<file path="src/rtl/led_display_arbiter.sv">
// led_display_arbiter
// Shares one 4-digit hex LED display between four requesters. The display is
// granted round-robin. Each grant is held for a minimum dwell time. The granted
// source's 16-bit value is driven to the display driver's dataIn.
//
// Ports:
//   gclock   - system clock
//   greset   - synchronous active-high reset
//   req      - per-source display request (bit i = source i)
//   reqData  - source data, source i at [16*i+15:16*i]
//   grant    - registered one-hot grant, 0 when idle
//   dataOut  - registered word to the display driver
//   slotDone - one-cycle pulse to the source whose slot just ended
//   busy     - high while a source owns the display
module led_display_arbiter #(
    parameter int DWELL_CYCLES = 25000000,
    parameter int CNT_W        = 25
) (
    input  logic        gclock,
    input  logic        greset,
    input  logic [3:0]  req,
    input  logic [63:0] reqData,
    output logic [3:0]  grant,
    output logic [15:0] dataOut,
    output logic [3:0]  slotDone,
    output logic        busy
);

    localparam logic [CNT_W-1:0] CNT_END = CNT_W'(DWELL_CYCLES - 1);

    typedef enum logic {IDLE, SHOW} state_t;

    state_t             state_q, state_d;
    logic [3:0]         grant_q, grant_d;
    logic [15:0]        data_q, data_d;
    logic [3:0]         slot_q, slot_d;
    logic               busy_q, busy_d;
    logic [CNT_W-1:0]   cnt_q, cnt_d;
    logic [1:0]         ptr_q, ptr_d;

    logic [3:0][15:0]   slice;
    logic               found;
    logic [1:0]         win;
    logic [1:0]         idx;

    assign slice = reqData;

    // Round-robin search starting just after the last grant. The pointer
    // itself is checked last, so while SHOW the current owner has lowest
    // priority at slot end.
    always_comb begin
        found = 1'b0;
        win   = 2'd0;
        idx   = 2'd0;
        for (int k = 1; k <= 4; k++) begin
            idx = ptr_q + 2'(k);
            if (!found && req[idx]) begin
                found = 1'b1;
                win   = idx;
            end
        end
    end

    always_comb begin
        state_d = state_q;
        grant_d = grant_q;
        data_d  = data_q;
        slot_d  = 4'b0000;
        busy_d  = busy_q;
        cnt_d   = cnt_q;
        ptr_d   = ptr_q;
        case (state_q)
            IDLE: begin
                if (found) begin
                    state_d = SHOW;
                    grant_d = 4'b0001 << win;
                    ptr_d   = win;
                    data_d  = slice[win];
                    cnt_d   = '0;
                    busy_d  = 1'b1;
                end
            end
            SHOW: begin
                // In SHOW the pointer always names the current owner.
                // The display freezes while the owner withdraws its request.
                if (req[ptr_q])
                    data_d = slice[ptr_q];
                if (cnt_q == CNT_END) begin
                    slot_d[ptr_q] = 1'b1;
                    cnt_d         = '0;
                    if (found) begin
                        // Covers both hand-off and re-grant to the same source.
                        grant_d = 4'b0001 << win;
                        ptr_d   = win;
                        data_d  = slice[win];
                    end else begin
                        // Nobody wants the display; the last value stays shown.
                        state_d = IDLE;
                        grant_d = 4'b0000;
                        busy_d  = 1'b0;
                    end
                end else begin
                    cnt_d = cnt_q + 1'b1;
                end
            end
            default: state_d = IDLE;
        endcase
    end

    always_ff @(posedge gclock) begin
        if (greset) begin
            state_q <= IDLE;
            grant_q <= 4'b0000;
            data_q  <= 16'h0000;
            slot_q  <= 4'b0000;
            busy_q  <= 1'b0;
            cnt_q   <= '0;
            ptr_q   <= 2'd3;
        end else begin
            state_q <= state_d;
            grant_q <= grant_d;
            data_q  <= data_d;
            slot_q  <= slot_d;
            busy_q  <= busy_d;
            cnt_q   <= cnt_d;
            ptr_q   <= ptr_d;
        end
    end

    assign grant    = grant_q;
    assign dataOut  = data_q;
    assign slotDone = slot_q;
    assign busy     = busy_q;

endmodule

</file>
<file path="config.mk">
export PLATFORM = ihp-sg13g2
export DESIGN_NAME = led_display_arbiter
export DESIGN_NICKNAME = d
export VERILOG_FILES = /design/src/rtl/led_display_arbiter.sv
export SDC_FILE = /design/constraint.sdc
export NUM_CORES = 1
export LEC_CHECK = 0
export BUFFER_PORTS_ARGS = -buffer_cell sg13g2_buf_4
export CORE_MARGIN = 22
export CORE_UTILIZATION = 60
export CTS_BUF_LIST = sg13g2_buf_8 sg13g2_buf_16
export DETAILED_ROUTE_END_ITERATION = 8
export PLACE_DENSITY = 0.88
export SLEW_MARGIN = 20
export SYNTH_ARGS = -nofsm -noshare
export SYNTH_HDL_FRONTEND = slang
export SYNTH_SLANG_ARGS = --single-unit
</file>
<file path="constraint.sdc">
create_clock -name gclock -period 3.95 [get_ports gclock]
set_clock_uncertainty 0.05 [all_clocks]
set_input_delay 0.5925 -clock gclock [delete_from_list [all_inputs] [get_ports gclock]]
set_output_delay 0.5925 -clock gclock [all_outputs]
set_load 0.02 [all_outputs]
</file>
==> results of run 1 <==
-- cell families (layout without fill, tap and decap cells) --
logic type	Yosys count	count (layout)	synth area share, %
AOI/OAI and AO/OA	65	65	9.921
and+or+nand+nor	160	160	21.92
other	1	53	0.1113
buffers and inverters	44	147	6.204
DFF	53	53	39.81
muxes	36	36	19.81
xor gates and xnor gates	10	10	2.226
-- where the power goes --
group	internal (mW)	switching [mW]
combinational	0.161	0.116
sequential	0.760	0.0123
clock	0.170	0.133
-- how the worst min path moves through the flow --
stage,end
finish,busy$_SDFFE_PP0P_
global route,busy$_SDFFE_PP0P_
CTS,busy$_SDFFE_PP0P_
detailed placement,busy$_SDFFE_PP0P_
global placement,cnt_q[24]$_SDFFE_PP0P_
floorplan,cnt_q[24]$_SDFFE_PP0P_
-- metrics by stage --
| stage | instances | setup WS [ns] | utilization, % | instance area (um2) |
|---|---|---|---|---|
| CTS | 524 | 1.763 | 78.72 | 8368 |
| floorplan | 421 | 2.358 | - | 6900 |
| finish | 524 | 1.731 | 78.72 | 8368 |
| detailed placement | 512 | 1.572 | 76.57 | 8139 |
| global route | 524 | 1.598 | 78.72 | 8368 |
| global placement | 512 | 1.632 | 76.57 | 8139 |
-- critical path: stages --
cell,delay [ns]
buf_4,0.08
nor2b_1,0.09
a21oi_1,0.08
a21oi_1,0.36
buf_2,0.28
buf_1,0.33
mux4_1,0.32
nand2_1,0.05
nand2_1,0.04
-- sequential cells by signal, summed over array words and instances (netlist names) --
signal	cells
dataOut	16
slotDone	4
grant	4
busy	1
cnt_q	25
state_q	1
ptr_q	2
-- cell usage after synthesis, types with 9 or more instances --
cell type and number:
o21ai_1 13, nand4_1 11, and2_1 10, buf_2 12
a22oi_1 19, dfrbpq_1 53, nor2b_1 20, mux4_1 32
buf_1 11, nand3_1 9, nand2_1 44, inv_1 11
nor2_1 25, a21oi_1 28, nor3_1 13
-- routing by layer --
layer,part of all wire (%),track usage [%]
Metal5,0.17,0
Metal3,41,12.80
Metal4,5.2,0.1065
Metal2,54,25.29
-- area by class of cell --
cell class | count | area (um2) | share of cell area, %
clock buffers | 9 | 212.3 | 2.537
clock inverters | 3 | 16.33 | 0.1951
inverters | 12 | 67.13 | 0.8023
multi-input cells | 271 | 3514 | 42.00
flip-flops and latches | 53 | 2596 | 31.03
tie cells | 53 | 384.7 | 4.597
repair buffers | 123 | 1577 | 18.84
==> key figures, run 1 <==
Status
  – Status: complete, no violations

Logic synthesis
  – Cells after synthesis: 369
  – Synth Cell Area: 6523 um2
  – Synth Register Bits: 53
  – Post-synth top area share: 39.81%
  – Synth cell types: 34
  – Ys flop type: dfrbpq_1
  – Average instance area after synthesis: 17.68 um2
  – Largest cells by area after synthesis: dfrbpq_1, mux4_1, nand2_1
  – Yosys warnings: 1
  – Biggest area consumer among synthesized cells: dfrbpq_1
  – Sequential-to-total area share from yosys stat: 39.81%

Clock network
  – CTS hold repair buffers: 0
  – Postcts setup bufs: 0
  – Worst skew pair latency: 0.18 ns
  – TritonCTS clock tree: built
  – CTS H-tree lvls: 3
  – Clock tree root buffer cell: buf_8
  – CTS sink cnt: 53
  – Clock Path Buffers: 2
  – PostCTS Resize Cnt: 0
  – Reg clk slew, reported paths: 0.03 ns
  – Number of buffers created by CTS: 9

Global route
  – First-pass GRT wire length: 22560 um
  – Initial antenna violation count: 0
  – Remaining global-route overflow: 0
  – Largest net degree at the start of global routing: 9
  – GR Util All Layers: 9.149%
  – Vias in the first global route: 3297

Routing
  – Via-per-instance ratio: 6.323
  – WL Metal3: 5897 um
  – Via count: 3313
  – WL/cell: 27.66 um
  – DRT antenna net count: 0
  – Metal2 WL: 7810 um
  – DRT Pass-1 Iters: 4
  – Post-route DRC: 0
  – Initial DRC count: 259
  – Metal4 wire length: 759 um
  – DRT Wirelength: 14490 um

Critical path
  – Worst Path Required: 3.96 ns
  – Critical path class: in -> reg
  – Reg2reg start: ptr_q[1]$_SDFFE_PP1P_
  – Crit path launch: req[3]
  – CP max FO: 8
  – Crit path to: dataOut[7]$_SDFFE_PP0P_
  – Crit start category: input port
  – Critical Path AT: 2.23 ns
  – FF-to-FF End: dataOut[7]$_SDFFE_PP0P_
  – Setup crit end kind: flip-flop
  – Worst R2R Path Depth: 9
  – Flop2flop setup slack: 1.74 ns

Finish
  – Final #Nets: 593
  – Fillers: 424
  – Ratio of cells with drive above 1 in the final layout: 21.56%
  – Commonest non-fill, non-tap cells in the layout: buf_4, dfrbpq_1, tiehi
  – Diodes inserted: 0
  – Commonest non-fill, non-tap cell in the layout: buf_4
  – Area delta synth->final: 28.29%

Timing
  – Min Clock Period, post-route: 2.219 ns
  – Max-slew violations: 0
  – RSZ-0062 raised after global routing: no
  – Slew @ Worst Pin: 0.5896 ns
  – Post-route setup TNS: 0 ns
  – Hold Slack: 0.2503 ns
  – FMAX: 450.6 MHz
  – Ratio of final minimum period to clock period: 56.18%
  – Max-fanout violation count: 0
  – Final setup violation count: 0
  – Relative slew slack: 76.49%
  – Final Hold Fails: 0

Pwr
  – Pwr Total: 1.353 mW
  – Power Density: 161.7 nW/um2
  – P_leak: 205.1 nW
  – Peak VDD IR: 0.001449 V

Die
  – FP Rows: 27
  – Initial core utilization: 61.36%
  – Die area: 21980 um2
  – Die Span X: 148.3 um
  – Die H: 148.3 um
  – Tapcell count: 0
  – Core area: 10630 um2
  – Io pins: 95

Placement
  – HPWL after DPL: 12070 um
  – I/O Buffers: 94
  – Gpl congestion: 0.6075

Job
  – Max_cap viols: 0

Hold path
  – Worst hold path cell count: 2
  – HP Start: busy$_SDFFE_PP0P_
  – Hold/Removal Path Class: reg -> reg
Note: power is estimated with default switching activity, not from simulation.
==> run 2: changes to the inputs <==
--- a/config.mk
+++ b/config.mk
@@ -7,10 +7,10 @@
 export LEC_CHECK = 0
 export BUFFER_PORTS_ARGS = -buffer_cell sg13g2_buf_4
 export CORE_MARGIN = 22
-export CORE_UTILIZATION = 60
+export CORE_UTILIZATION = 50
 export CTS_BUF_LIST = sg13g2_buf_8 sg13g2_buf_16
 export DETAILED_ROUTE_END_ITERATION = 8
-export PLACE_DENSITY = 0.88
+export PLACE_DENSITY = 0.78
 export SLEW_MARGIN = 20
 export SYNTH_ARGS = -nofsm -noshare
 export SYNTH_HDL_FRONTEND = slang
==> constraint.sdc (replaced) <==
create_clock -name gclock -period 1.9 [get_ports gclock]
set_clock_uncertainty 0.05 [all_clocks]
set_input_delay 0.285 -clock gclock [delete_from_list [all_inputs] [get_ports gclock]]
set_output_delay 0.285 -clock gclock [all_outputs]
set_load 0.02 [all_outputs]
==> key figures, run 2 (synthesized netlist as in run 1, its figures left out) <==
Global route
  – GR Util All Layers: 8.048%
  – Largest net degree at the start of global routing: 9
  – Remaining global-route overflow: 0
  – Vias in the first global route: 3392
  – Initial antenna violation count: 0
  – First-pass GRT wire length: 22300 um

Timing
  – RSZ-0062 raised after global routing: no
  – Post-route setup TNS: 0 ns
  – Min Clock Period, post-route: 1.683 ns
  – Max-slew violations: 0
  – Relative slew slack: 81.59%
  – Max-fanout violation count: 0
  – Final worst slack: 0.2171 ns
  – FMAX: 594.2 MHz
  – Ratio of final minimum period to clock period: 88.57%
  – Slew @ Worst Pin: 0.4616 ns
  – Final setup violation count: 0
  – Final Hold Fails: 0

Critical path
  – Setup crit end kind: flip-flop
  – Worst Path Required: 1.90 ns
  – Critical path class: reg -> reg
  – CP max FO: 8
  – Crit path cell chain: and3_1 > and4_1 > nand4_1 > a21oi_2 > or2_1 > buf_1 > nor2_1
  – Crit path launch: cnt_q[0]$_SDFFE_PP0P_
  – Critical Path AT: 1.68 ns
  – Reg2reg start: cnt_q[0]$_SDFFE_PP0P_
  – Crit-path slowest cell: nand4_1
  – Crit start category: flip-flop
  – Worst R2R Path Depth: 7
  – Critical path's largest stage delay: 0.26 ns

Routing
  – DRT Pass-1 Iters: 4
  – Via-per-instance ratio: 5.985
  – DRT Wirelength: 14180 um
  – WL/cell: 26.80 um
  – Post-route DRC: 0
  – Initial DRC count: 184
  – DRT antenna net count: 0
  – Via count: 3166

Pwr
  – Peak VDD IR: 0.003575 V
  – P_leak: 335.2 nW
  – Power Density: 334.1 nW/um2
  – Combinational share of power: 20.8%
  – Clock Power Share: 22.1%
  – P_sw: 0.5374 mW
  – Switch share: 19.10%
  – Pwr Total: 2.813 mW
  – Share of power burned in registers: 57.1%
  – Internal Power: 2.276 mW

Die
  – Tapcell count: 0
  – Die Span X: 158.2 um
  – Die H: 158.2 um
  – FP Rows: 30
  – Die area: 25030 um2
  – Io pins: 95
  – Core area: 12900 um2
  – Initial core utilization: 50.56%

Finish
  – Area delta synth->final: 29.10%
  – Commonest non-fill, non-tap cell in the layout: buf_4
  – Final #Nets: 598
  – Max reg flops: 25
  – Ratio of cells with drive above 1 in the final layout: 21.55%
  – Largest Register: cnt_q
  – Diodes inserted: 0
  – Commonest non-fill, non-tap cells in the layout: buf_4, dfrbpq_1, tiehi
  – Fillers: 644

Clock network
  – Reg clk slew, reported paths: 0.03 ns
  – Worst skew pair latency: 0.18 ns
  – Number of buffers created by CTS: 9
  – Postcts setup bufs: 0
  – Clock tree root buffer cell: buf_8
  – CTS hold repair buffers: 0
  – TritonCTS clock tree: built
  – PostCTS Resize Cnt: 0
  – CTS H-tree lvls: 3
  – Clock Path Buffers: 2
  – CTS sink cnt: 53

Placement
  – DP Worst Slack: 0.2088 ns
  – Gpl congestion: 0.6242
  – HPWL after DPL: 11720 um
  – I/O Buffers: 94

Status
  – Status: complete, no violations

Hold path
  – Worst hold path cell count: 2
  – HP Start: greset
  – Hold/Removal Path Class: in -> reg

Job
  – Max_cap viols: 0
==> run 2: critical path: cells and delay by family (launching register included) <==
kind,cells,cell delay (ns)
buf+inv,1,0.18
simple gates,5,0.89
compound gates,1,0.22
flops,1,0.23
==> run 2: per-layer routing <==
metal	routed length [um]	track usage, %	vias up	share of wire (%)
Metal5	19	0	-	0.13
Metal4	414	0.1317	2	2.9
Metal3	6321	12.71	73	45
Metal2	7423	20.27	1413	52
Metal1	-	-	1678	-
==> run 2: worst paths after layout <==
kind / endpoint / slack [ns]
worst max-delay path: cnt_q[11]$_SDFFE_PP0P_ / 0.22
worst min-delay path: state_q$_SDFF_PP0_ / 0.21
worst max register to register: cnt_q[11]$_SDFFE_PP0P_ / 0.22
worst min register to register: cnt_q[24]$_SDFFE_PP0P_ / 0.25
==> run 2: power groups by stage <==
stage | Clock, mW | Sequential (mW) | Combinational (mW)
after floorplan | 0 | 1.64 | 0.347
after global placement | 0 | 1.62 | 0.571
after detailed placement | 0 | 1.62 | 0.582
after CTS | 0.643 | 1.61 | 0.583
after global routing | 0.677 | 1.61 | 0.623
final | 0.623 | 1.61 | 0.585
==> run 2: cell type report <==
type / count / area (um2) / share of cell area (%)
Multi-Input combinational cell: 271 / 3514 / 41.74
Clock inverter: 3 / 16.33 / 0.1939
Clock buffer: 9 / 212.3 / 2.521
Sequential cell: 53 / 2596 / 30.83
Tie cell: 53 / 384.7 / 4.568
Inverter: 12 / 67.13 / 0.7972
Timing Repair Buffer: 128 / 1629 / 19.35
==> run 2: stage by stage <==
step,std cells,utilization (%),cell area (um2),hold WS (ns)
after CTS,529,65.27,8421,0.2055
after floorplan,421,-,6900,0.2201
after detailed placement,517,63.50,8192,0.2392
after global routing,529,65.27,8421,0.2104
after global placement,517,63.50,8192,0.2370
final,529,65.27,8421,0.2147
